[src/rtl/sid_waveform_bank.sv]
// sid_waveform_bank: time-multiplexed SID oscillator and waveform bank.
// Each tick runs one sweep: CALC (adders, pulse compare), COMMIT (osc/noise
// update with hard sync and test handling), then EMIT (one voice per cycle).
module sid_waveform_bank #(
   parameter int VOICES    = 3,
   parameter int OSC_W     = 24,
   parameter int NOISE_TTL = 'h8000,
   parameter int OSC_INIT  = 1
) (
   input  logic                      clk,
   input  logic                      res,
   input  logic                      tick,
   input  logic [VOICES*16-1:0]      freq,
   input  logic [VOICES*12-1:0]      pw,
   input  logic [VOICES*8-1:0]       ctrl,
   output logic                      busy,
   output logic                      overrun,
   output logic                      out_valid,
   output logic [$clog2(VOICES)-1:0] out_voice,
   output logic [3:0]                out_sel,
   output logic [11:0]               out_saw_tri,
   output logic                      out_pulse,
   output logic [7:0]                out_noise
);

   localparam int VW  = $clog2(VOICES);
   localparam int MSB = OSC_W - 1;
   localparam logic [VW-1:0] LAST = VW'(VOICES - 1);

   // ctrl bit positions
   localparam int C_NOISE = 7;
   localparam int C_PULSE = 6;
   localparam int C_SAW   = 5;
   localparam int C_TRI   = 4;
   localparam int C_TEST  = 3;
   localparam int C_RING  = 2;
   localparam int C_SYNC  = 1;

   // LFSR bits routed to out_noise: 20,18,14,11,9,5,2,0
   localparam logic [22:0] TAP_MASK = 23'h144A25;

   function automatic logic [OSC_W-1:0] init_pattern();
      logic [OSC_W-1:0] p;
      p = '0;
      if (OSC_INIT != 0) begin
         for (int unsigned i = 0; i < OSC_W; i += 2) p[i] = 1'b1;
      end
      return p;
   endfunction

   localparam logic [OSC_W-1:0] OSC_RST = init_pattern();

   function automatic logic [7:0] taps(input logic [22:0] n);
      return {n[20], n[18], n[14], n[11], n[9], n[5], n[2], n[0]};
   endfunction

   typedef enum logic [1:0] {IDLE, CALC, COMMIT, EMIT} state_t;

   state_t          state, state_nx;
   logic [VW-1:0]   idx, idx_nx;

   // per-voice state
   logic [OSC_W-1:0] osc        [VOICES];
   logic [OSC_W-1:0] nxt        [VOICES];
   logic             rise       [VOICES];
   logic [22:0]      noise      [VOICES];
   logic             pulse      [VOICES];
   logic             osc19_prev [VOICES];
   logic [23:0]      test_age   [VOICES];

   // unpacked per-voice inputs
   logic [15:0] f_arr [VOICES];
   logic [11:0] p_arr [VOICES];
   logic [7:0]  c_arr [VOICES];
   logic        gate_unused;

   // current-voice datapath
   logic [VW-1:0]    src, src2;
   logic [7:0]       cv;
   logic             test_v, rise_now, pulse_now, req_v, req_s, zero_v, x;
   logic [OSC_W-1:0] sum, new_osc;
   logic [22:0]      noise_nx;
   logic [23:0]      age_nx;
   logic [11:0]      top, saw_tri;

   // Split the packed per-voice buses; gate belongs to the envelope, not here
   always_comb begin
      gate_unused = 1'b0;
      for (int unsigned v = 0; v < VOICES; v++) begin
         f_arr[v]    = freq[16*v +: 16];
         p_arr[v]    = pw[12*v +: 12];
         c_arr[v]    = ctrl[8*v +: 8];
         gate_unused = gate_unused ^ c_arr[v][0];
      end
   end

   // Datapath for the voice selected by idx (shared by CALC, COMMIT and EMIT)
   always_comb begin
      src       = (idx == '0) ? LAST : idx - 1'b1;
      src2      = (src == '0) ? LAST : src - 1'b1;
      cv        = c_arr[idx];
      test_v    = cv[C_TEST];
      sum       = osc[idx] + OSC_W'(f_arr[idx]);
      rise_now  = ~osc[idx][MSB] & sum[MSB];
      pulse_now = (osc[idx][MSB -: 12] >= p_arr[idx]) | test_v;
      // a voice is only synced when its source is not itself being synced,
      // so a full ring of simultaneous requests cancels out
      req_v     = cv[C_SYNC] & rise[src];
      req_s     = c_arr[src][C_SYNC] & rise[src2];
      zero_v    = test_v | (req_v & ~req_s & ~c_arr[src][C_TEST]);
      new_osc   = zero_v ? '0 : nxt[idx];

      noise_nx  = noise[idx];
      age_nx    = test_age[idx];
      if (test_v) begin
         if (test_age[idx] == 24'(NOISE_TTL)) noise_nx = '1;
         if (test_age[idx] != '1) age_nx = test_age[idx] + 24'd1;
      end else if (test_age[idx] != '0) begin
         // nonzero age with test low marks the falling edge of test
         noise_nx = {noise[idx][21:0], 1'b1};
         age_nx   = '0;
      end else if (~osc19_prev[idx] & new_osc[OSC_W-5]) begin
         noise_nx = {noise[idx][21:0], noise[idx][22] ^ noise[idx][17]};
      end
      if (cv[C_NOISE] & (cv[C_PULSE] | cv[C_SAW] | cv[C_TRI])) begin
         noise_nx = noise_nx & ~TAP_MASK;
      end

      top     = osc[idx][MSB -: 12];
      x       = ~cv[C_SAW] & (osc[idx][MSB] ^ (cv[C_RING] & ~osc[src][MSB]));
      saw_tri = {top[11], top[10:0] ^ {11{x}}};
   end

   // Next-state logic: each active state walks idx over all voices
   always_comb begin
      state_nx = state;
      idx_nx   = idx;
      busy     = (state != IDLE);
      unique case (state)
         IDLE: begin
            if (tick) begin
               state_nx = CALC;
               idx_nx   = '0;
            end
         end
         CALC: begin
            if (idx == LAST) begin
               state_nx = COMMIT;
               idx_nx   = '0;
            end else begin
               idx_nx = idx + 1'b1;
            end
         end
         COMMIT: begin
            if (idx == LAST) begin
               state_nx = EMIT;
               idx_nx   = '0;
            end else begin
               idx_nx = idx + 1'b1;
            end
         end
         EMIT: begin
            if (idx == LAST) begin
               state_nx = IDLE;
               idx_nx   = '0;
            end else begin
               idx_nx = idx + 1'b1;
            end
         end
      endcase
   end

   // FSM state, voice index and sticky overrun flag
   always_ff @(posedge clk or posedge res) begin
      if (res) begin
         state   <= IDLE;
         idx     <= '0;
         overrun <= 1'b0;
      end else begin
         state <= state_nx;
         idx   <= idx_nx;
         if (tick && busy) overrun <= 1'b1;
      end
   end

   // Per-voice state: CALC stages adder/pulse results, COMMIT applies them
   always_ff @(posedge clk or posedge res) begin
      if (res) begin
         for (int unsigned v = 0; v < VOICES; v++) begin
            osc[v]        <= OSC_RST;
            nxt[v]        <= '0;
            rise[v]       <= 1'b0;
            noise[v]      <= '1;
            pulse[v]      <= 1'b0;
            osc19_prev[v] <= 1'b0;
            test_age[v]   <= '0;
         end
      end else begin
         unique case (state)
            CALC: begin
               nxt[idx]   <= sum;
               rise[idx]  <= rise_now;
               pulse[idx] <= pulse_now;
            end
            COMMIT: begin
               osc[idx]        <= new_osc;
               noise[idx]      <= noise_nx;
               test_age[idx]   <= age_nx;
               osc19_prev[idx] <= new_osc[OSC_W-5];
            end
            default: ;
         endcase
      end
   end

   // Registered emit port; fields hold between emits
   always_ff @(posedge clk or posedge res) begin
      if (res) begin
         out_valid   <= 1'b0;
         out_voice   <= '0;
         out_sel     <= '0;
         out_saw_tri <= '0;
         out_pulse   <= 1'b0;
         out_noise   <= '0;
      end else begin
         out_valid <= (state == EMIT);
         if (state == EMIT) begin
            out_voice   <= idx;
            out_sel     <= cv[7:4];
            out_saw_tri <= saw_tri;
            out_pulse   <= pulse[idx];
            out_noise   <= taps(noise[idx]);
         end
      end
   end

endmodule

[config.mk]
export PLATFORM = asap7
export DESIGN_NAME = sid_waveform_bank
export DESIGN_NICKNAME = d
export VERILOG_FILES = /design/src/rtl/sid_waveform_bank.sv
export SDC_FILE = /design/constraint.sdc
export NUM_CORES = 1
export LEC_CHECK = 0
export ABC_AREA = 1
export BUFFER_PORTS_ARGS = -buffer_cell BUFx2_ASAP7_75t_R
export CAP_MARGIN = 20
export CELL_PAD_IN_SITES_DETAIL_PLACEMENT = 1
export CELL_PAD_IN_SITES_GLOBAL_PLACEMENT = 2
export CORE_ASPECT_RATIO = 0.7
export CORE_MARGIN = 1
export CORE_UTILIZATION = 40
export CORNER = BC
export DETAILED_ROUTE_END_ITERATION = 10
export GPL_TIMING_DRIVEN = 0
export PLACE_DENSITY_LB_ADDON = 0.1
export SYNTH_ARGS = -nofsm -noshare
export SYNTH_HDL_FRONTEND = slang
export SYNTH_SLANG_ARGS = --single-unit
[constraint.sdc]
# times in ps, capacitances in fF
create_clock -name clk -period 1572 [get_ports clk]
set_clock_uncertainty 20 [all_clocks]
set_input_delay 235.8 -clock clk [delete_from_list [all_inputs] [get_ports clk]]
set_output_delay 235.8 -clock clk [all_outputs]
set_load 5 [all_outputs]
[asap7_excerpts/config.mk]
# Excerpt of asap7/config.mk
# A value set with ?= is a default, which the design's own settings replace.
export DONT_USE_CELLS          = *x1p*_ASAP7* *xp*_ASAP7*
export DONT_USE_CELLS          += SDF* ICG*
export PLACE_DENSITY ?= 0.60
export MIN_ROUTING_LAYER       ?= M2
export MIN_CLK_ROUTING_LAYER   ?= M4
export MAX_ROUTING_LAYER       ?= M7
[asap7_excerpts/tech.lef]
# Excerpt of asap7/lef/asap7_tech_1x_201209.lef
LAYER M1
  TYPE ROUTING ;
  DIRECTION VERTICAL ;
  PITCH 0.036 ;
  WIDTH 0.018 ;
END M1
LAYER M2
  TYPE ROUTING ;
  DIRECTION HORIZONTAL ;
  WIDTH 0.018 ;
  PITCH 0.045 0.036 ;
END M2
LAYER M3
  TYPE ROUTING ;
  DIRECTION VERTICAL ;
  PITCH 0.036 ;
  WIDTH 0.018 ;
END M3
LAYER M4
  TYPE ROUTING ;
  DIRECTION HORIZONTAL ;
  PITCH 0.048 ;
  WIDTH 0.024 ;
END M4
LAYER M5
  TYPE ROUTING ;
  DIRECTION VERTICAL ;
  PITCH 0.048 ;
  WIDTH 0.024 ;
END M5
LAYER M6
  TYPE ROUTING ;
  DIRECTION HORIZONTAL ;
  PITCH 0.064 ;
  WIDTH 0.032 ;
END M6
LAYER M7
  TYPE ROUTING ;
  DIRECTION VERTICAL ;
  PITCH 0.064 ;
  WIDTH 0.032 ;
  TYPE ROUTING ;
  DIRECTION VERTICAL ;
END M7
# Excerpt of asap7/lef/asap7sc7p5t_28_R_1x_220121a.lef
SITE asap7sc7p5t
  CLASS CORE ;
  SIZE 0.054 BY 0.270 ;
END asap7sc7p5t
[asap7_excerpts/setRC.tcl]
# Excerpt of asap7/setRC.tcl
# kohm/um and fF/um, for estimates until the routed wires are extracted.
set_layer_rc -layer M2 -resistance 4.62311E-02 -capacitance 1.84542E-01
set_layer_rc -layer M3 -resistance 3.63251E-02 -capacitance 1.53955E-01
set_layer_rc -layer M4 -resistance 2.03083E-02 -capacitance 1.89434E-01
set_layer_rc -layer M5 -resistance 1.93005E-02 -capacitance 1.71593E-01
set_layer_rc -layer M6 -resistance 1.18619E-02 -capacitance 1.76146E-01
set_layer_rc -layer M7 -resistance 1.25311E-02 -capacitance 1.47030E-01
set_wire_rc -signal -resistance 3.23151E-02 -capacitance 1.73323E-01
set_wire_rc -clock -resistance 5.13971E-02 -capacitance 1.44549E-01
[asap7_excerpts/cells.lib]
/* An excerpt, not the whole library; the values are those that the flow read. Cells: for some kinds
   of gate, the type with the most total area after synthesis. It also covers part of the worst
   setup path after synthesis. Delay tables are given for some arcs of that path, cut to the rows
   and columns near its slews and loads. Where several tables fit an arc's edges, the slowest sets
   its delay; tables that set no delay on this path are left out. All files have the units and
   conditions of the first. Other cells, attributes and tables are omitted. */
/* asap7/lib/NLDM/asap7sc7p5t_AO_RVT_FF_nldm_211120.lib.gz */
library (asap7sc7p5t_AO_RVT_FF_nldm_211120) {
  delay_model : table_lookup;
  capacitive_load_unit (1,ff);
  leakage_power_unit : "1pW";
  time_unit : "1ps";
  voltage_unit : "1V";
  nom_temperature : 0;
  nom_voltage : 0.77;
  operating_conditions (PVT_0P77V_0C) {
    process : 1;
    temperature : 0;
    voltage : 0.77;
  }
  lu_table_template (delay_template_7x7_x1) {
    variable_1 : input_net_transition;
    variable_2 : total_output_net_capacitance;
  }
  cell (AOI21x1_ASAP7_75t_R) {
    area : 0.11664;
    pin (Y) {
      direction : output;
      function : "(!A1 * !B) + (!A2 * !B)";
      timing () {
        related_pin : "A2";
        timing_sense : negative_unate;
        timing_type : combinational;
        cell_rise (delay_template_7x7_x1) {
          index_1 ("10, 20, 40");
          index_2 ("0.36, 0.72, 1.44, 2.88, 5.76");
          values ( \
            "7.76555, 8.77546, 10.6628, 14.3608, 21.6687", \
            "9.39493, 10.5845, 12.7651, 16.7629, 24.143", \
            "11.7534, 13.1869, 15.8286, 20.4805, 28.7235" \
          );
        }
      }
    }
    pin (A1) {
      direction : input;
      capacitance : 1.23979;
      rise_capacitance : 1.22328;
      fall_capacitance : 1.23979;
    }
    pin (A2) {
      direction : input;
      capacitance : 1.08977;
      rise_capacitance : 1.08884;
      fall_capacitance : 1.08977;
    }
    pin (B) {
      direction : input;
      capacitance : 1.24162;
      rise_capacitance : 1.24162;
      fall_capacitance : 1.23913;
    }
  }
}
/* asap7/lib/NLDM/asap7sc7p5t_OA_RVT_FF_nldm_211120.lib.gz */
library (asap7sc7p5t_OA_RVT_FF_nldm_211120) {
  lu_table_template (delay_template_7x7_x1) {
    variable_1 : input_net_transition;
    variable_2 : total_output_net_capacitance;
  }
  cell (OAI21x1_ASAP7_75t_R) {
    area : 0.11664;
    leakage_power () {
      value : 91.5746;
    }
    pin (Y) {
      direction : output;
      function : "(!A1 * !A2) + (!B)";
      timing () {
        related_pin : "A2";
        timing_sense : negative_unate;
        timing_type : combinational;
        cell_rise (delay_template_7x7_x1) {
          index_1 ("20, 40, 80");
          index_2 ("0.72, 1.44");
          values ( \
            "10.6223, 12.7978", \
            "13.2696, 15.9262", \
            "17.2274, 20.5181" \
          );
        }
      }
    }
    pin (A1) {
      direction : input;
      capacitance : 1.23921;
      rise_capacitance : 1.23921;
      fall_capacitance : 1.22492;
    }
    pin (A2) {
      direction : input;
      capacitance : 1.07892;
      rise_capacitance : 1.07761;
      fall_capacitance : 1.07892;
    }
    pin (B) {
      direction : input;
      capacitance : 1.37889;
      rise_capacitance : 1.37827;
      fall_capacitance : 1.37889;
    }
  }
}
/* asap7/lib/NLDM/asap7sc7p5t_SIMPLE_RVT_FF_nldm_211120.lib.gz */
library (asap7sc7p5t_SIMPLE_RVT_FF_nldm_250407) {
  lu_table_template (delay_template_7x7) {
    variable_1 : input_net_transition;
    variable_2 : total_output_net_capacitance;
  }
  cell (FAx1_ASAP7_75t_R) {
    area : 0.20412;
    pin (CON) {
      direction : output;
      function : "(!A * !B) + (!A * !CI) + (!B * !CI)";
      timing () {
        related_pin : "A";
        timing_sense : negative_unate;
        timing_type : combinational;
        when : "(B * !CI)";
        cell_rise (delay_template_7x7) {
          index_1 ("20, 40");
          index_2 ("2.88, 5.76");
          values ( \
            "29.188, 44.1122", \
            "33.9715, 48.9465" \
          );
        }
      }
    }
    pin (SN) {
      direction : output;
      function : "(A * B * !CI) + (A * !B * CI) + (!A * B * CI) + (!A * !B * !CI)";
    }
    pin (A) {
      direction : input;
      capacitance : 2.04328;
      rise_capacitance : 2.04328;
      fall_capacitance : 2.0414;
    }
    pin (B) {
      direction : input;
      capacitance : 2.24198;
      rise_capacitance : 2.23871;
      fall_capacitance : 2.24198;
    }
    pin (CI) {
      direction : input;
      capacitance : 1.65129;
      rise_capacitance : 1.64904;
      fall_capacitance : 1.65129;
    }
  }
  cell (NAND2x1_ASAP7_75t_R) {
    area : 0.08748;
    pin (Y) {
      direction : output;
      function : "(!A) + (!B)";
      timing () {
        related_pin : "B";
        timing_sense : negative_unate;
        timing_type : combinational;
        cell_fall (delay_template_7x7) {
          index_1 ("20, 40");
          index_2 ("1.44, 2.88");
          values ( \
            "9.95867, 13.8238", \
            "12.2779, 17.3905" \
          );
        }
      }
    }
    pin (A) {
      direction : input;
      capacitance : 1.07898;
      rise_capacitance : 1.07898;
      fall_capacitance : 1.04531;
    }
    pin (B) {
      direction : input;
      capacitance : 1.08055;
      rise_capacitance : 1.07894;
      fall_capacitance : 1.08055;
    }
  }
  cell (NOR2x1_ASAP7_75t_R) {
    area : 0.08748;
    cell_leakage_power : 45.8729;
    leakage_power () {
      value : 45.8729;
    }
    pin (Y) {
      direction : output;
      function : "(!A * !B)";
    }
    pin (A) {
      direction : input;
      capacitance : 1.08944;
      rise_capacitance : 1.05275;
      fall_capacitance : 1.08944;
    }
    pin (B) {
      direction : input;
      capacitance : 1.10419;
      rise_capacitance : 1.10419;
      fall_capacitance : 1.10223;
    }
  }
}
/* asap7/lib/NLDM/asap7sc7p5t_SEQ_RVT_FF_nldm_220123.lib */
library (asap7sc7p5t_SEQ_RVT_FF_nldm_220123) {
  cell (DFFASRHQNx1_ASAP7_75t_R) {
    area : 0.37908;
    leakage_power () {
      value : 190.671;
    }
    pin (QN) {
      direction : output;
      function : "IQN";
    }
    pin (CLK) {
      direction : input;
      capacitance : 0.503152;
      rise_capacitance : 0.503152;
      fall_capacitance : 0.502958;
    }
    pin (D) {
      direction : input;
      capacitance : 0.623429;
      rise_capacitance : 0.623429;
      fall_capacitance : 0.620511;
    }
    pin (RESETN) {
      direction : input;
      capacitance : 0.802909;
      rise_capacitance : 0.802909;
      fall_capacitance : 0.800303;
    }
    pin (SETN) {
      direction : input;
      capacitance : 1.16446;
      rise_capacitance : 1.16211;
      fall_capacitance : 1.16446;
    }
    ff (IQN,IQNN) {
      clear : "!SETN";
      clocked_on : "CLK";
      next_state : "!D";
      preset : "!RESETN";
    }
  }
}
=== Word level (Yosys, flattened, before mapping) ===
Index checks and enable logic that the tools add are counted.

* Mux-type cells: 71
* Bitwise logic cells: 25
* $lt $le $gt $ge: 5
* Reductions and logical operators: 9
* Add/subtract/negate cells: 5
* Eq/ne operators: 10

{| class="wikitable"
|+ Operators with widths
! kind !! number
|-
| 2-to-1 mux 24 bit || 13
|-
| bitwise mux 72 bit || 3
|-
| binary-select mux 24 bit (select 2 bit) || 4
|-
| 2-to-1 mux 23 bit || 7
|-
| bitwise mux 69 bit || 1
|-
| demux 24 bit (select 2 bit) || 1
|-
| binary-select mux 23 bit (select 2 bit) || 1
|-
| demux 23 bit (select 2 bit) || 1
|-
| binary-select mux 16 bit (select 2 bit) || 1
|-
| binary-select mux 8 bit (select 2 bit) || 2
|-
| 2-to-1 mux 16 bit || 2
|-
| adder 24 x 1 -> 24 bit (second input constant) || 1
|-
| adder 24 x 16 -> 24 bit || 1
|-
| binary-select mux 12 bit (select 2 bit) || 1
|-
| equality test 24 x 16 -> 1 bit (second input constant) || 1
|-
| 2-to-1 mux 12 bit || 2
|-
| inequality test 24 bit (second input constant) || 1
|-
| nonzero test 24 bit || 1
|-
| 2-to-1 mux 21 bit || 1
|-
| 2-to-1 mux 2 bit || 8
|-
| 2-to-1 mux 8 bit || 2
|-
| greater-or-equal comparator 12 bit || 1
|-
| XOR 11 bit || 1
|-
| AND 1 bit || 9
|-
| other kinds (23) || 59
|}

* Input bits: 111
* Logic and storage cells: 155
* Register bits: 327
* Output and inout bits: 30

=== Logic depth before layout (Yosys ltp) ===
* Word-level depth: 20
* Mapped depth: 18
* Depth with buffers taken out: 16

=== Worst setup path after synthesis ===
Ideal clock, no wire load.

* Path type: input to register
* Start point: in freq[0]
* End point: reg nxt[20] (netlist bit)
* Arrival time: 430.7 ps
* Stages on the path: 13
* Path slack: 1,106.2 ps
* Library setup time: 15.1 ps
* Buffers on the path: 0
* Required time: 1,536.9 ps
* Path through: NAND2x1 > OAI21x1 > AOI21x1 > NOR2x1 > FAx1 > AOI21x1 > NAND2x1 > NAND2x1 > NAND2x1 > AOI21x1 > OAI21x1 > XNOR2x2 > AOI21x1

* Cells in the longest elaborated chain, start to end: 5

{| class="wikitable"
|+ RTL lines
! element !! line !! RTL
|-
| from (decl) || 13 || <nowiki>input logic [VOICES*16-1:0] freq,</nowiki>
|-
| binary-select mux 16 bit (select 2 bit) || 103 || <nowiki>sum = osc[idx] + OSC_W'(f_arr[idx]);</nowiki>
|-
| 2-to-1 mux 16 bit (not written as such) (2 in series) || 103 ||
|-
| adder 24 x 16 -> 24 bit || 103 ||
|-
| bitwise mux 72 bit || 201 || <nowiki>nxt[idx] <= sum;</nowiki>
|-
| to (signal, indexed assignment) || 201 ||
|-
| to (decl) || 64 || <nowiki>logic [OSC_W-1:0] nxt [VOICES];</nowiki>
|}

No other way between the ends. The select of a mux whose other input is x is not followed.
A chain may end at the register's enable or synchronous reset.

=== Worst setup path in the final report ===
Same ends and word-level chain as after synthesis.

=== The excerpt's cells in the synthesized netlist ===
{| class="wikitable"
|+ Cells by type
! cell type !! number !! area (um^2)
|-
| DFFASRHQNx1 || 324 || 122.822
|-
| NOR2x1 || 368 || 32.193
|-
| OAI21x1 || 233 || 27.177
|-
| AOI21x1 || 222 || 25.894
|-
| NAND2x1 || 259 || 22.657
|-
| FAx1 || 1 || 0.204
|-
| types not in the excerpt (31) || 1,059 || 90.061
|-
| all cells || 2,466 || 321.008
|}

=== Cell delays on the worst setup path before layout ===
Ideal clock, no wire load.

* Path type: input to register
* Input arrival: 235.8 ps

{| class="wikitable"
|+ Arcs
! cell type !! pins !! edges !! input transition (ps) !! output load (fF) !! arc delay (ps)
|-
| NAND2x1 || B -> Y || fall -> rise || 0.0 || 1.38 || 6.5
|-
| OAI21x1 || B -> Y || rise -> fall || 17.9 || 1.64 || 11.7
|-
| AOI21x1 || A2 -> Y || fall -> rise || 14.7 || 1.97 || 13.1
|-
| NOR2x1 || A -> Y || rise -> fall || 18.8 || 3.12 || 17.1
|-
| FAx1 || A -> CON || fall -> rise || 21.5 || 3.01 || 30.2
|-
| AOI21x1 || B -> Y || rise -> fall || 49.9 || 1.08 || 12.6
|-
| NAND2x1 || B -> Y || fall -> rise || 16.7 || 2.16 || 14.0
|-
| NAND2x1 || B -> Y || rise -> fall || 20.4 || 2.00 || 11.5
|-
| NAND2x1 || B -> Y || fall -> rise || 15.1 || 2.17 || 13.5
|-
| AOI21x1 || A2 -> Y || rise -> fall || 18.8 || 3.26 || 13.9
|-
| OAI21x1 || A2 -> Y || fall -> rise || 20.2 || 1.01 || 11.5
|-
| XNOR2x2 || B -> Y || rise -> fall || 15.4 || 3.27 || 30.0
|-
| AOI21x1 || A2 -> Y || fall -> rise || 14.3 || 0.62 || 9.3
|}

* Arrival time: 430.7 ps
* Required time: 1,536.9 ps
* Path slack: 1,106.2 ps

==> flow_summary.ini <==
[logic_synthesis]
synth_top_cell_area_share_pct = 38.3
avgSynthCellArea_um2 = 0.130
synthSimpleGateAreaFrac_pct = 23.8
synth_warnings = 1
synth_seq_cells = 324
ys.flop_type = DFFASRHQNx1
synth_top_cell_by_area = DFFASRHQNx1
ys_seq_area_share_pct = 38.3
synth_comb_area_leader = compound AO/OA/AOI/OAI gates
synth_cells = 2466
yosys-top-cells-area = DFFASRHQNx1 38%, NOR2x1 10%, OAI21x1 8.5%, AOI21x1 8.1%, NAND2x1 7.1%
ys_async_sr_fraction_pct = 100
synth_xor_xnor_area_share_pct = 3.00
synthesis.area_um2 = 321
synth.distinct_cells = 37
yosys.area_share.adder_pct = 0.0636
synth_compound_area_share_pct = 26.3

[final_layout]
area_growth_pct = 12.8
antennaDiodeCount = 0
layout_commonest_cell = INVx1
nNetsFinal = 3066
layout_common_cells = 373 x INVx1, 368 x NOR2x1, 324 x DFFASRHQNx1, 324 x TIEHIx1, 259 x NAND2x1
layout-drive-gt1-share_pct = 17.1

[route]
m3_wirelength_um = 4270
via_per_inst = 7.70
drt_iter0_drc = 459
dr.pass1.iters = 4
drt_wl_total_um = 9990
m4WireLength_um = 1150
wl_per_cell_um = 3.14
wl_m2_um = 4420
drcViolationCount = 0
vias = 24517
antenna_left = 0

[timing]
hold_viol = 0
setup_viol = 0
rsz0062_at_grt = no
period_minus_slack_ps = 453
max_freq_ghz = 2.21
setup_tns_ps = 0
maxSlewViolCount = 0
timing.final.ws_setup_ps = 1120
worst_pin_slew_ps = 121
slew_headroom_pct = 62.2
fin_crit_sh_pct = 28.8

[grt]
grt_pass1_wl_um = 14300
grt-ovfl-total = 0
track_usage_pct = 12.9
grt_max_degree = 49
grt_pass1_vias = 22123

[clocking]
clk_pin_slew_ps = 14
ctsResizeCount = 0
post-cts-setup-buffers = 0
htreeDepth = 1
clock_path_buffers = 3
cts_sinks = 324
ctsRootBufferMaster = BUFx8
cts_tree = built
cts_made_buffers = 19
clock_latency_ps = 72
holdBufCountCts = 0

[critical_path]
endpoint_kind = flip-flop
rrSetupSlack_ps = 1152
r2r-end = nxt[20]
cp_max_fo = 3
crit_path_start_kind = primary input
critPathArrivalTime_ps = 488
crit_required_ps = 1607
critPathKind = in2reg
r2r-start = idx[0]
reg2reg_depth = 15

[power]
ir_drop_mv = 1.78
cellPowerDensity_nw_per_um2 = 7220
leakagePower_nw = 178

[die]
die_h_um = 25.7
floorplan.initialDensity_pct = 40.4
die-area_um2 = 922
coreArea_um2 = 794
rows = 87
fp.dieW_um = 35.9
ioPinCount = 141

[min_path]
hp-class = reg2reg
holdPathEnd = noise[62]
worstHoldPathCells = 1
hp-start = noise[62]

[placement]
io_buffers = 137
dp_hpwl_um = 7670
gp_congestion = 0.592
dp_slack_ps = 1053

[flow_run]
drv_cap = 0

[run_status]
status = completed
==> cells by family after synthesis <==
group           after synthesis
buf+inv                     514
simple gates                828
fa+ha+maj                     1
other cells                   1
compound gates              738
flops                       324
xor+xnor                     60
==> flip-flops by register name, summed over array words and instances, names as in the netlist, 2 cells and up <==
name	flops
out_sel	4
rise	3
out_voice	2
idx	2
nxt	72
out_saw_tri	12
test_age	72
osc	72
noise	69
state	2
pulse	3
out_noise	8
==> cell usage after synthesis (5+ instances only) <==
cell type,n
BUFx2,106
OAI21x1,233
OR3x1,7
AND2x2,97
AND3x1,34
OA22x2,9
OA21x2,9
AOI21x1,222
NOR2x1,368
AO21x1,170
DFFASRHQNx1,324
AO221x1,30
AO22x1,14
NOR3x1,13
NAND3x1,32
XOR2x2,47
XNOR2x2,13
NAND2x2,5
AOI221x1,9
INVx1,374
NAND2x1,259
AOI22x1,41
BUFx6f,6
BUFx3,17
==> power breakdown <==
group	internal, mW	switching [mW]
combinational	0.617	1.14
sequential	0.520	0.0754
clock	0.142	0.117
total	1.28	1.34
==> worst max-delay path by stage <==
stage                         from        end  cells past startpoint
final                      freq[0]    nxt[20]                     14
after floorplan                res   noise[0]                      1
after global routing      state[0]       busy                      2
after global placement         res  noise[61]                      2
after detailed placement   freq[0]    nxt[20]                     14
after CTS                 state[0]       busy                      2
==> layer usage <==
metal / track usage, % / part of all wire (%) / vias up
M1: - / - / 8521
M2: 34.8 / 44 / 14367
M3: 22.9 / 43 / 1492
M4: 4.64 / 11 / 137
M5: 1.35 / 1.6 / 0
M6: 0 / 0 / 0
M7: 0 / 0 / -
==> worst max-delay path, stage by stage <==
cell,delay [ps]
BUFx2,11
NAND2x1,9
OAI21x1,15
AOI21x1,15
NOR2x1,19
FAx1,34
AOI21x1,14
NAND2x1,16
NAND2x1,13
NAND2x1,19
AOI21x1,21
OAI21x1,14
XNOR2x2,31
AOI21x1,11
==> cell type report <==
type	instances	area [um^2]
clock buffers	31	7.90
well taps	218	6.36
tie cells	324	14.2
flip-flops and latches	324	123
repair buffers	144	12.2
inverters	379	16.7
multi-input cells	1627	171
clock inverters	3	0.306
plain buffers	135	10.9
fillers	5312	432
==> per-stage QoR <==
step                area, um^2  hold slack, ps  power [mW]  instances  util, %
floorplan                  335            16.6        2.08       2789        -
global placement           351            17.5        2.35       3144     44.3
detailed placement         354            17.9        2.35       3151     44.6
CTS                        362            18.1        2.61       3185     45.6
global route               362            18.6        2.70       3185     45.6
finish                     362            18.0        2.61       3185     45.6
(Power assumes the default switching activity.)
